==> src/rtl/div_ratio_ctrl_if.sv <==
// Request/status bundle for the divide-ratio controller.
// The master drives enable and ratio requests; the slave returns handshake and divider status.
interface div_ratio_ctrl_if;
  logic       en;
  logic       req;
  logic [3:0] ratio;
  logic       ack;
  logic       err;
  logic       busy;
  logic       ce;
  logic       t;
  logic [3:0] cur_ratio;

  modport master (
    output en, req, ratio,
    input  ack, err, busy, ce, t, cur_ratio
  );

  modport slave (
    input  en, req, ratio,
    output ack, err, busy, ce, t, cur_ratio
  );
endinterface

==> src/rtl/div_ratio_ctrl.sv <==
// Programmable clock-enable divider whose ratio changes are deferred to period boundaries.
// Requests are acked once the new ratio is in effect; a zero ratio is rejected.
//
// state | meaning
// ------+------------------------------------------------------------
// IDLE  | divider stopped, cnt held at 0, ce and t low
// RUN   | cnt sweeps 0..cur_ratio-1, ce at cnt 0, t high for the first half
module div_ratio_ctrl #(
  parameter logic [3:0] DEFAULT_RATIO = 4'd3
) (
  input logic              clk,
  input logic              rst,
  div_ratio_ctrl_if.slave  bus
);

  typedef enum logic {IDLE, RUN} state_t;

  state_t     state_q, state_d;
  logic [3:0] cnt_q, cnt_d;
  logic [3:0] cur_ratio_q, cur_ratio_d;
  logic [3:0] pend_ratio_q, pend_ratio_d;
  logic       pend_q, pend_d;
  logic       ack_q, ack_d;
  logic       err_q, err_d;
  logic       boundary;
  logic       accept;
  logic [4:0] t_limit;

  always_comb begin
    boundary     = (state_q == RUN) && (cnt_q == (cur_ratio_q - 4'd1));
    accept       = bus.req && !pend_q;
    state_d      = state_q;
    cnt_d        = cnt_q;
    cur_ratio_d  = cur_ratio_q;
    pend_d       = pend_q;
    pend_ratio_d = pend_ratio_q;
    ack_d        = 1'b0;
    err_d        = 1'b0;

    case (state_q)
      IDLE: begin
        cnt_d = 4'd0;
        if (bus.en) state_d = RUN;
      end
      RUN: begin
        if (boundary) begin
          cnt_d = 4'd0;
          if (!bus.en) state_d = IDLE;
        end else begin
          cnt_d = cnt_q + 4'd1;
        end
      end
      default: begin
        state_d = IDLE;
        cnt_d   = 4'd0;
      end
    endcase

    // A pending ratio only ever lands on a boundary so no period is truncated.
    if (pend_q && boundary) begin
      cur_ratio_d = pend_ratio_q;
      pend_d      = 1'b0;
      ack_d       = 1'b1;
    end

    if (accept) begin
      if (bus.ratio == 4'd0) begin
        ack_d = 1'b1;
        err_d = 1'b1;
      end else if ((state_q == IDLE) || boundary) begin
        cur_ratio_d = bus.ratio;
        ack_d       = 1'b1;
      end else begin
        pend_d       = 1'b1;
        pend_ratio_d = bus.ratio;
      end
    end
  end

  always_ff @(posedge clk) begin
    if (rst) begin
      state_q      <= IDLE;
      cnt_q        <= 4'd0;
      cur_ratio_q  <= DEFAULT_RATIO;
      pend_q       <= 1'b0;
      pend_ratio_q <= 4'd0;
      ack_q        <= 1'b0;
      err_q        <= 1'b0;
    end else begin
      state_q      <= state_d;
      cnt_q        <= cnt_d;
      cur_ratio_q  <= cur_ratio_d;
      pend_q       <= pend_d;
      pend_ratio_q <= pend_ratio_d;
      ack_q        <= ack_d;
      err_q        <= err_d;
    end
  end

  // High phase is ceil(N/2) counts, so odd ratios lean high.
  assign t_limit = ({1'b0, cur_ratio_q} + 5'd1) >> 1;

  assign bus.ce        = (state_q == RUN) && (cnt_q == 4'd0);
  assign bus.t         = (state_q == RUN) && ({1'b0, cnt_q} < t_limit);
  assign bus.ack       = ack_q;
  assign bus.err       = err_q;
  assign bus.busy      = pend_q;
  assign bus.cur_ratio = cur_ratio_q;

endmodule

==> src/flat_wrapper.sv <==
// flat-port wrapper written by rule: the top's interface ports become plain ports
module div_ratio_ctrl_flat 
#(
  parameter logic [3:0] DEFAULT_RATIO = 4'd3
)
  (clk, rst, bus_en, bus_req, bus_ratio, bus_ack, bus_err, bus_busy, bus_ce, bus_t, bus_cur_ratio);
  div_ratio_ctrl_if bus_i ();
  input logic clk;
  input logic rst;
  input wire logic [$bits(bus_i.en)-1:0] bus_en;
  input wire logic [$bits(bus_i.req)-1:0] bus_req;
  input wire logic [$bits(bus_i.ratio)-1:0] bus_ratio;
  output wire logic [$bits(bus_i.ack)-1:0] bus_ack;
  output wire logic [$bits(bus_i.err)-1:0] bus_err;
  output wire logic [$bits(bus_i.busy)-1:0] bus_busy;
  output wire logic [$bits(bus_i.ce)-1:0] bus_ce;
  output wire logic [$bits(bus_i.t)-1:0] bus_t;
  output wire logic [$bits(bus_i.cur_ratio)-1:0] bus_cur_ratio;
  assign bus_i.en = bus_en;
  assign bus_i.req = bus_req;
  assign bus_i.ratio = bus_ratio;
  assign bus_ack = bus_i.ack;
  assign bus_err = bus_i.err;
  assign bus_busy = bus_i.busy;
  assign bus_ce = bus_i.ce;
  assign bus_t = bus_i.t;
  assign bus_cur_ratio = bus_i.cur_ratio;
  div_ratio_ctrl #(.DEFAULT_RATIO(DEFAULT_RATIO)) u_core (.clk(clk), .rst(rst), .bus(bus_i));
endmodule
==> config.mk <==
export PLATFORM = ihp-sg13g2
export DESIGN_NAME = div_ratio_ctrl_flat
export DESIGN_NICKNAME = d
export VERILOG_FILES = /design/src/rtl/div_ratio_ctrl_if.sv /design/src/rtl/div_ratio_ctrl.sv /design/src/flat_wrapper.sv
export SDC_FILE = /design/constraint.sdc
export NUM_CORES = 1
export LEC_CHECK = 0
export ABC_CLOCK_PERIOD_IN_PS = 2800
export BUFFER_PORTS_ARGS = -buffer_cell sg13g2_buf_2
export CAP_MARGIN = 40
export CORE_AREA = 30 30 93 96
export CTS_BUF_LIST = sg13g2_buf_4 sg13g2_buf_8
export DETAILED_ROUTE_END_ITERATION = 6
export DIE_AREA = 0 0 123 126
export GPL_TIMING_DRIVEN = 0
export PLACE_DENSITY = 0.71
export SLEW_MARGIN = 10
export SYNTH_ARGS = -nofsm -noshare
export SYNTH_HDL_FRONTEND = slang
export SYNTH_SLANG_ARGS = --single-unit
==> constraint.sdc <==
create_clock -name clk -period 2.8 [get_ports clk]
set_clock_uncertainty 0.2 [all_clocks]
set_input_delay 0.42 -clock clk [delete_from_list [all_inputs] [get_ports clk]]
set_output_delay 0.42 -clock clk [all_outputs]
set_load 0.05 [all_outputs]
### Yosys cells after proc, flatten, opt, wreduce, memory -nomap -nowiden

Cells that the tools add are included.
W data, S select, Z words.

| word-level totals | value |
|---|---|
| output and inout port bits | 9 |
| input bits | 8 |
| word-level logic and storage cells | 45 |
| flip-flop bits (word level) | 16 |

| operators by class | value |
|---|---|
| reduce and logical (&&, ||, !) cells | 11 |
| add/sub/neg operators | 3 |
| bitwise operators | 4 |
| magnitude comparators | 1 |
| eq/ne operators | 1 |
| multiplexer cells | 18 |

Operators by type and width:

| kind | number |
|---|---|
| $mux W4 | 5 |
| $mux W1 | 11 |
| $logic_not A4 Y1 | 2 |
| $pmux W4 S2 | 1 |
| $add A4 B1 Y5 const B | 1 |
| $logic_and A1 B1 Y1 | 5 |
| $add A4 B1 Y4 const B | 1 |
| $eq A4 B4 Y1 | 1 |
| $lt A4 B4 Y1 | 1 |
| $not A1 Y1 | 4 |
| $sub A4 B1 Y4 const B | 1 |
| $reduce_and A3 Y1 | 1 |
| $pmux W1 S2 | 1 |
| $reduce_or A2 Y1 | 1 |
| $logic_not A1 Y1 | 1 |
| $logic_or A1 B1 Y1 | 1 |

### Logic depth before layout (Yosys ltp)

Gate-level depths: netlist (run 1).

| depth | value |
|---|---|
| word-level depth | 8 |
| depth in mapped cells | 7 |

### Worst setup path before layout (run 1)

Ideal clock, no wire load.

| timing | value |
|---|---|
| kind | register -> output |
| start point | reg u_core.cur_ratio_q[1] (netlist: u_core.bus.cur_ratio[1]) |
| end point | out bus_t |
| stages on the path, launching flop included | 6 |
| slack | 1.104 ns |
| data arrival time | 1.076 ns |
| buffers on the path | 0 |
| data required time | 2.180 ns |
| path through | dfrbpq_1 > nor2b_1 > a221oi_1 > a21oi_1 > o21ai_1 > a21oi_1 |

| on the way | value |
|---|---|
| word-level cells in the longest chain between the ends | 3 |

RTL lines:

| what | RTL line | RTL |
|---|---|---|
| from (decl) | div_ratio_ctrl.sv:20 | `logic [3:0] cur_ratio_q, cur_ratio_d;` |
| from (signal assigned) | div_ratio_ctrl.sv:92 | `cur_ratio_q <= cur_ratio_d;` |
| $add A4 B1 Y5 | div_ratio_ctrl.sv:101 | `assign t_limit = ({1'b0, cur_ratio_q} + 5'd1) >> 1;` |
| $lt A4 B4 Y1 | div_ratio_ctrl.sv:104 | `assign bus.t = (state_q == RUN) && ({1'b0, cnt_q} < t_limit);` |
| $logic_and A1 B1 Y1 | div_ratio_ctrl.sv:104 |  |
| to (decl) | flat_wrapper.sv:17 | `output wire logic [$bits(bus_i.t)-1:0] bus_t;` |

No other way between the ends.

### Final worst setup path (run 1)

| timing | value |
|---|---|
| start point | reg u_core.cnt_q[0] |
| end point | out bus_t |

| on the way | value |
|---|---|
| word-level cells in the longest chain between the ends | 2 |

RTL lines:

| what | RTL line | RTL |
|---|---|---|
| from (decl) | div_ratio_ctrl.sv:19 | `logic [3:0] cnt_q, cnt_d;` |
| from (signal assigned) | div_ratio_ctrl.sv:91 | `cnt_q <= cnt_d;` |
| $lt A4 B4 Y1 | div_ratio_ctrl.sv:104 |  |
| $logic_and A1 B1 Y1 | div_ratio_ctrl.sv:104 |  |

No other way between the ends.

==> results.cfg, run 1 <==
[setup_path]
path_delay_family = compound AO/OA/AOI/OAI gates
cpMaxStageDelayCell = sg13g2_dfrbpq_1
worstSetupPathDepth = 8
rr_worst_depth = 8
cp_data_arrival_time_ns = 1.23
crit_path_frequent_cell = sg13g2_a21oi_1
regToRegSetupSlack_ns = 1.17
required_time_at_the_endpoint_of_the_critical_path_ns = 2.18
worstPathCellList = buf_4 -> buf_1 -> nand2b_1 -> a221oi_1 -> a21oi_1 -> o21ai_1 -> a21oi_1 -> buf_2
critPathCaptureType = output pin
crit_path_max_fanout = 8
criticalPathCategory = reg -> out
rr_startpoint = u_core.cnt_q[0]
worstReg2RegEnd = u_core.bus.cur_ratio[3]
slowest_delay_ns = 0.17
critPathBufInv = 3
worstSetupStartpointType = register

[clock_network]
cts_root_buf = sg13g2_buf_4
clock_sinks = 16
clk-insertion-delay-late_ns = 0.18
clock_tree.htree_level_count = 2
hold_buffers = 0
cts_resizes = 0
clock_slew_at_the_register_clock_pins_of_the_worst_setup_and_hold_paths_ns = 0.04
ctsLongestPathBuffers = 2
tritoncts_clock_tree = built
cts.repair_timing.setup_buffer_count = 0
numCtsBuffers = 5

[power]
cellLeakagePower_nw = 133
power_switching_mw = 0.107
pwr_density_cell_nw_per_um2 = 264
share_seq_of_total_power_pct = 63.0
pnr_total_power_mw = 0.523
ir_worst_vdd_v = 0.00199
comb_power_share_pct = 14.7
clkPwrFrac_pct = 22.3
p_int_mw = 0.416
swShare_pct = 20.4

[die]
placementRows = 17
floorplan.initialDensity_pct = 40.8
floorplan.core_area_um2 = 4010
top_level_ports = 17
die-area_um2 = 15500
die_x_um = 123
nWellTaps = 0
floorplan_die_height_um = 126

[sta]
period_share_pct = 66.0
setup-violations-final = 0
timing_worst_slew_pin_value_ns = 0.358
fanout_violations = 0
rsz_0062_raised_after_global_routing = false
final_hold_violation_count = 0
post-route-min-period_ns = 1.85
clock.fmax_mhz = 541
final_max_slew_viol_count = 0
slew_headroom_pct = 85.7
totalNegativeSetupSlack_ns = 0

[yosys]
synth_top_area_share_pct = 47.9
netlist_top_cells_area = sg13g2_dfrbpq_1 48%, sg13g2_nor3_1 5.0%, sg13g2_mux2_1 4.4%
synth.yosys.seq_area_share_pct = 47.9
post-synth-top-area-cell = sg13g2_dfrbpq_1
syn-cell-area_um2 = 1640
postSynthAreaPerCell_um2 = 16.2
netlist-cell-type-count = 26
leading_register_cell_type_out_of_synthesis = sg13g2_dfrbpq_1
synth_common_cells = 16 x sg13g2_dfrbpq_1, 9 x sg13g2_nor3_1, 8 x sg13g2_inv_1, 7 x sg13g2_nor2_1, 7 x sg13g2_o21ai_1
synth_warnings = 1
netlist_instances = 101
dominant_cell_by_count_in_the_synthesized_netlist = sg13g2_dfrbpq_1
yosys_register_bits = 16

[min_path]
holdPathStages = 2
min-delay-path-class = reg -> reg
worst_min_delay_path_startpoint = u_core.pend_ratio_q[2]
min_to = u_core.bus.cur_ratio[2]

[cells_and_area]
instances_no_fill = 139
nNetsFinal = 149
final_layout_size_suffix_gt1_share_pct = 20.1
fin_util_pct = 49.3
stdcell_area_um2 = 1980
n_antenna_cell = 0
area.growth.synth_to_final_pct = 20.8

[route]
wire_length_reported_by_the_detailed_router_mm = 3.07
drt_first_pass_iters = 4
postRouteAntennaNets = 0
wire_per_inst_um = 22.1
vias_per_cell = 5.44
post-route-drc-count = 0
detail_route.iter0.violations = 31
vias = 756

[grt]
wire_length_of_the_first_global_routing_pass_mm = 4.94
grt_antenna_before_repair = 0
first_global_vias = 767
grt_overflow = 0
grt_max_degree = 9
track_usage_pct = 2.92

[placed_design]
globalplace.congestion = 0.501
postPlaceCellArea_um2 = 1910
numPlacedInstances = 134
post-dp-hpwl_mm = 2.46
port_buffers = 16

[run_status]
result_of_the_run = complete, no violations

[flow_run]
drv.max_cap_violation_count = 0
[power groups by stage]
stage	clock network, mW	registers [mW]	logic [mW]
global route	0.131	0.331	0.0843
global placement	0	0.332	0.0748
floorplan	0	0.343	0.0443
detailed placement	0	0.333	0.0770
CTS	0.121	0.330	0.0774
finish	0.116	0.330	0.0770
[cell type report]
cell class | instances | area, um^2
Multi-Input combinational cell | 72 | 758
Tie cell | 16 | 116
Timing Repair Buffer | 18 | 160
Clock buffer | 5 | 72.6
Sequential cell | 16 | 784
Inverter | 9 | 50.8
Buffer | 3 | 36.3
Fill cell | 246 | 2030
[kinds of logic after synthesis]
group	Yosys count	synth area share [%]
AOI/OAI and AO/OA	19	12.1
muxes	5	5.65
and+or+nand+nor	42	23.3
other	1	0.443
DFF	16	47.9
xor gates and xnor gates	6	5.32
buffers and inverters	12	5.32
[state kept, by name (all words and copies together) (netlist names)]
name,cells
u_core.cnt_q,4
u_core.pend_ratio_q,4
u_core.bus.busy,1
u_core.bus.ack,1
u_core.bus.err,1
u_core.bus.cur_ratio,4
u_core.state_q,1
[worst register-to-register path: stages, from the launching register on]
cell             delay [ns]
sg13g2_dfrbpq_1        0.17
sg13g2_buf_4           0.08
sg13g2_buf_1           0.16
sg13g2_nand2b_1        0.08
sg13g2_mux2_2          0.17
sg13g2_nand2b_1        0.10
sg13g2_o21ai_1         0.27
sg13g2_a21oi_1         0.09
sg13g2_a221oi_1        0.15
[routing by layer]
layer	routed length [um]	vias to the layer above	GRT usage, %
Metal5	0	-	0
Metal4	19	0	0
Metal3	1330	10	4.68
Metal2	1720	325	7.32
Metal1	-	421	-
[metrics by stage]
stage	setup WS (ns)	hold WS, ns
global route	0.835	0.136
detailed placement	1.06	0.0952
global placement	1.10	0.0953
CTS	0.937	0.105
finish	0.952	0.105
floorplan	1.10	0.0804
[worst max-delay path by stage]
stage,end,startpoint,slack [ns]
after detailed placement,u_core.bus.cur_ratio[1],bus_ratio[2],1.06
after CTS,bus_t,u_core.cnt_q[0],0.94
after floorplan,bus_t,u_core.bus.cur_ratio[1],1.10
final,bus_t,u_core.cnt_q[0],0.95
after global placement,u_core.pend_ratio_q[0],bus_ratio[2],1.10
after global routing,bus_t,u_core.cnt_q[0],0.83
[cell usage in the layout, fill, tap and decap left out, drive strengths merged]
cell     n
buf     26
dfrbpq  16
tiehi   16
nor3     9
inv      9
o21ai    7
nor2     7
nand2b   6
a21oi    6
nand2    5
and2     5
mux2     5
a221oi   4
xnor2    4
nor4     3
xor2     2
or3      2
a22oi    2
or2      2
nor2b    1
nand3b   1
nand3    1
Note: power is estimated with default switching activity, not from simulation.
==> run 2: changes to the inputs <==
- ABC_CLOCK_PERIOD_IN_PS: 2800 -> 1700
- PLACE_DENSITY: 0.71 -> 0.74
- clock period: 2.8 -> 1.7 ns (I/O delays scaled with it)
==> run 2 against run 1 <==
  * First-iteration DRC count rose by 97%
  * Non-clock buffer count did not move
  * Critical path depth fell by 1
  * Worst setup slack got worse by 0.87 ns
  * Cell count did not move
  * Final area rose by 0.64%
  * Die area did not move
  * Hold slack got worse by 0.064 ns
  * Clock power rose by 65%
  * Core utilization rose by 0.32 points
  * Sequential power rose by 65%
  * Combinational power rose by 69%
==> results.cfg, run 2 (synthesis gave the netlist of run 1 again) <==
[route]
detail_route.iter0.violations = 61
wire_length_reported_by_the_detailed_router_mm = 3.03
postRouteAntennaNets = 0
drt_first_pass_iters = 4
post-route-drc-count = 0
vias_per_cell = 5.65
vias = 786
wire_per_inst_um = 21.8

[sta]
totalNegativeSetupSlack_ns = 0
fanout_violations = 0
final_max_slew_viol_count = 0
clock.fmax_mhz = 619
setup-violations-final = 0
rsz_0062_raised_after_global_routing = false
period_share_pct = 95.0
slew_headroom_pct = 85.5
final_hold_violation_count = 0
timing_worst_slew_pin_value_ns = 0.363
post-route-min-period_ns = 1.62

[cells_and_area]
nNetsFinal = 149
area.growth.synth_to_final_pct = 21.6
n_antenna_cell = 0
fin_util_pct = 49.6
mostFrequentLayoutCells = 16 x sg13g2_dfrbpq_1, 16 x sg13g2_tiehi, 15 x sg13g2_buf_2, 9 x sg13g2_buf_4, 9 x sg13g2_nor3_1
final_layout_size_suffix_gt1_share_pct = 20.9

[grt]
wire_length_of_the_first_global_routing_pass_mm = 4.70
grt_overflow = 0
grt_max_degree = 9
grt_antenna_before_repair = 0
first_global_vias = 775
track_usage_pct = 2.79

[setup_path]
crit_path_max_fanout = 8
regToRegSetupSlack_ns = 0.08
required_time_at_the_endpoint_of_the_critical_path_ns = 1.57
worstSetupStartpointType = register
worstPathCellList = or2_1 -> nor4_1 -> a221oi_1 -> buf_4 -> o21ai_1 -> mux2_1 -> and2_1
critPathBufInv = 1
critPathCaptureType = register
cpMaxStageDelayCell = sg13g2_o21ai_1
slowest_delay_ns = 0.26
path_delay_family = simple AND/OR/NAND/NOR gates
criticalPathCategory = reg -> reg
cp_data_arrival_time_ns = 1.49

[placed_design]
port_buffers = 16
post-dp-hpwl_mm = 2.38
globalplace.congestion = 0.517

[power]
p_int_mw = 0.688
pnr_total_power_mw = 0.864
comb_power_share_pct = 15.0
cellLeakagePower_nw = 135
power_switching_mw = 0.176
clkPwrFrac_pct = 22.1
pwr_density_cell_nw_per_um2 = 434
swShare_pct = 20.4
ir_worst_vdd_v = 0.00486
share_seq_of_total_power_pct = 62.8

[die]
nWellTaps = 0
floorplan.initialDensity_pct = 40.8
die-area_um2 = 15500
placementRows = 17
floorplan.core_area_um2 = 4010
top_level_ports = 17
die_x_um = 123
floorplan_die_height_um = 126

[clock_network]
numCtsBuffers = 5
clock_tree.htree_level_count = 2
clock_sinks = 16
clk-insertion-delay-late_ns = 0.18
tritoncts_clock_tree = built
clock_slew_at_the_register_clock_pins_of_the_worst_setup_and_hold_paths_ns = 0.04
cts_root_buf = sg13g2_buf_4
ctsLongestPathBuffers = 2

[flow_run]
drv.max_cap_violation_count = 0

[min_path]
min-delay-path-class = in -> reg

[run_status]
result_of_the_run = complete, no violations
==> run 2: cell types whose count changed in the layout (fill, tap and decap cells not counted) <==
cell,before,now
sg13g2_buf_1,3,2
sg13g2_buf_2,16,15
sg13g2_buf_4,7,9
==> run 2: area by class of cell <==
class	instances	area [um^2]
inverters	9	50.8
multi-input cells	72	758
repair buffers	18	172
flip-flops and latches	16	784
fillers	232	2020
tie cells	16	116
clock buffers	5	72.6
plain buffers	3	36.3
==> run 2: worst paths after layout <==
| kind | cells after the start | to | start |
|---|---|---|---|
| setup / recovery | 7 | u_core.pend_ratio_q[0] | u_core.bus.cur_ratio[1] |
| hold / removal | 3 | u_core.state_q | bus_en |
| setup reg to reg | 7 | u_core.pend_ratio_q[0] | u_core.bus.cur_ratio[1] |
| hold reg to reg | 2 | u_core.bus.cur_ratio[2] | u_core.pend_ratio_q[2] |
==> run 2: worst min-delay path, cell delays in order <==
cell	delay (ns)
sg13g2_buf_2	0.06
sg13g2_inv_1	0.03
sg13g2_a21oi_1	0.05
==> run 2: metrics by stage <==
step	hold slack (ns)	cell area (um^2)	std cells	setup slack (ns)
detailed placement	0.0953	1910	134	0.115
floorplan	0.0804	1750	116	0.117
finish	0.0410	1990	139	0.0850
global placement	0.0894	1890	132	0.158
CTS	0.0336	1980	139	0.0137
global route	0.0382	1990	139	0.0123
==> run 2: routing by layer <==
| layer | vias up | share of wire (%) | wire, um | GRT usage (%) |
|---|---|---|---|---|
| Metal2 | 343 | 56 | 1690 | 7.26 |
| Metal5 | - | 0.23 | 7 | 0 |
| Metal1 | 425 | - | - | - |
| Metal3 | 16 | 42 | 1280 | 4.28 |
| Metal4 | 2 | 1.6 | 47 | 0 |
==> run 2: what timing repair did <==
| item | 4_1_cts | 5_1_grt |
|---|---|---|
| hold buffers | 0 | 0 |
| setup endpoints to repair | 0 | 2 |
| setup buffers | 0 | 0 |
| gates resized for setup | 0 | 3 |
==> run 2: power groups by stage <==
stage	sequential [mW]	clock [mW]	combinational, mW
2_1_floorplan	0.564	0	0.0729
3_3_place_gp	0.547	0	0.123
3_5_place_dp	0.548	0	0.127
4_1_cts	0.542	0.198	0.128
5_1_grt	0.544	0.215	0.140
6_report	0.543	0.191	0.130
==> run 3: changes to the inputs <==
- PLACE_DENSITY: 0.74 -> 0.66
==> run 3 against run 2 <==
  * Hold slack lost 0.0014 ns
  * Maximum frequency rose by 1.2%
  * Critical endpoint unchanged
  * Clock power about the same
  * Worst setup slack improved by 0.019 ns
  * Flip-flop and latch count unchanged
  * Power about the same
  * Global-route usage grew 0.13 points
  * Largest power group unchanged
  * Final area grew 0.46%
  * Via count is 1.9% lower
==> results.cfg, run 3 (synthesis gave the netlist of run 1 again) <==
[route]
vias_per_cell = 5.51
wl_metal3_mm = 1.26
post-route-drc-count = 0
metal2_length_mm = 1.74
postRouteAntennaNets = 0
vias = 771
detail_route.iter0.violations = 43
metal4WireLength_um = 123
wire_per_inst_um = 22.3
drt_first_pass_iters = 4
wire_length_reported_by_the_detailed_router_mm = 3.13

[die]
top_level_ports = 17
floorplan.core_area_um2 = 4010
nWellTaps = 0
floorplan_die_height_um = 126
die_x_um = 123
floorplan.initialDensity_pct = 40.8
die-area_um2 = 15500
placementRows = 17

[sta]
timing_worst_slew_pin_value_ns = 0.347
final_hold_violation_count = 0
totalNegativeSetupSlack_ns = 0
tightest_hold_margin_ns = 0.0396
slew_headroom_pct = 86.2
final_max_slew_viol_count = 0
period_share_pct = 93.9
fanout_violations = 0
clock.fmax_mhz = 626
rsz_0062_raised_after_global_routing = false
setup-violations-final = 0
post-route-min-period_ns = 1.60

[setup_path]
worstReg2RegEnd = u_core.pend_ratio_q[0]
criticalPathCategory = reg -> reg
critPathCaptureType = register
crit_path_max_fanout = 8
regToRegSetupSlack_ns = 0.10
required_time_at_the_endpoint_of_the_critical_path_ns = 1.57
cp_data_arrival_time_ns = 1.46
worstSetupStartpointType = register
rr_worst_depth = 7
rr_startpoint = u_core.bus.cur_ratio[0]

[placed_design]
numPlacedInstances = 134
port_buffers = 16
globalplace.congestion = 0.514
postPlaceCellArea_um2 = 1910
post-dp-hpwl_mm = 2.50

[cells_and_area]
mostFrequentLayoutCells = 16 x sg13g2_buf_2, 16 x sg13g2_dfrbpq_1, 16 x sg13g2_tiehi, 9 x sg13g2_buf_4, 9 x sg13g2_nor3_1
n_antenna_cell = 0
nNetsFinal = 150
final_layout_size_suffix_gt1_share_pct = 21.4
stdcell_area_um2 = 2000
area.growth.synth_to_final_pct = 22.2
instances_no_fill = 140

[clock_network]
tritoncts_clock_tree = built
clock_slew_at_the_register_clock_pins_of_the_worst_setup_and_hold_paths_ns = 0.04
cts_root_buf = sg13g2_buf_4
clk-insertion-delay-late_ns = 0.18
numCtsBuffers = 5
clock_sinks = 16
clock_tree.htree_level_count = 2
ctsLongestPathBuffers = 2

[run_status]
result_of_the_run = complete, no violations

[grt]
first_global_vias = 753
grt_overflow = 0
track_usage_pct = 2.92
grt_max_degree = 9
grt_antenna_before_repair = 0
wire_length_of_the_first_global_routing_pass_mm = 4.84

[min_path]
holdPathStages = 3
min_to = u_core.state_q
worst_min_delay_path_startpoint = bus_en
min-delay-path-class = in -> reg

[power]
ir_worst_vdd_v = 0.00355
cellLeakagePower_nw = 131
pwr_density_cell_nw_per_um2 = 432
pnr_total_power_mw = 0.864

[flow_run]
drv.max_cap_violation_count = 0
[run 3: layout make-up]
class,instances,area (um^2)
sequential,16,784
inverter,9,50.8
tie,16,116
fill,254,2010
clock buffer,5,72.6
multi-input combinational,72,758
timing repair buffer,19,181
buffer,3,36.3
[run 3: worst max-delay path by stage]
stage,startpoint,end
after floorplan,u_core.bus.cur_ratio[3],u_core.pend_ratio_q[2]
after global placement,u_core.cnt_q[1],u_core.bus.cur_ratio[3]
after detailed placement,u_core.cnt_q[0],u_core.bus.cur_ratio[2]
after CTS,u_core.cnt_q[0],bus_t
after global routing,u_core.bus.cur_ratio[3],u_core.pend_ratio_q[0]
final,u_core.bus.cur_ratio[0],u_core.pend_ratio_q[0]
[run 3: power by group]
| part | switching, mW | internal [mW] |
|---|---|---|
| Combinational | 0.0787 | 0.0520 |
| Sequential | 0.0135 | 0.529 |
| Clock | 0.0828 | 0.108 |
| Total | 0.175 | 0.689 |
[run 3: routing by layer]
layer   vias to the layer above  GRT usage, %  part of all wire (%)
Metal1                      424             -                     -
Metal2                      324          8.16                    56
Metal3                       23          4.05                    40
Metal5                        -             0                     0
Metal4                        0             0                   3.9
[run 3: stage by stage]
step	utilization, %	setup WS (ns)
2_1_floorplan	-	0.117
3_3_place_gp	47.1	0.134
3_5_place_dp	47.5	0.0761
4_1_cts	49.4	0.0607
5_1_grt	49.9	0.0221
6_report	49.9	0.104
[run 3: what timing repair did]
action,in CTS,in global routing
hold buffers,0,0
resized for setup,1,2
pin swaps,0,1
setup buffers,0,1
endpoints found under the setup margin,1,2
[run 3: worst max-delay path: stages (launching register included)]
cell and delay (ns):
sg13g2_dfrbpq_1 0.23, sg13g2_or2_1 0.13, sg13g2_nor4_1 0.15, sg13g2_a221oi_1 0.07, sg13g2_buf_4 0.12, sg13g2_o21ai_1 0.27
sg13g2_mux2_1 0.23, sg13g2_and2_1 0.08
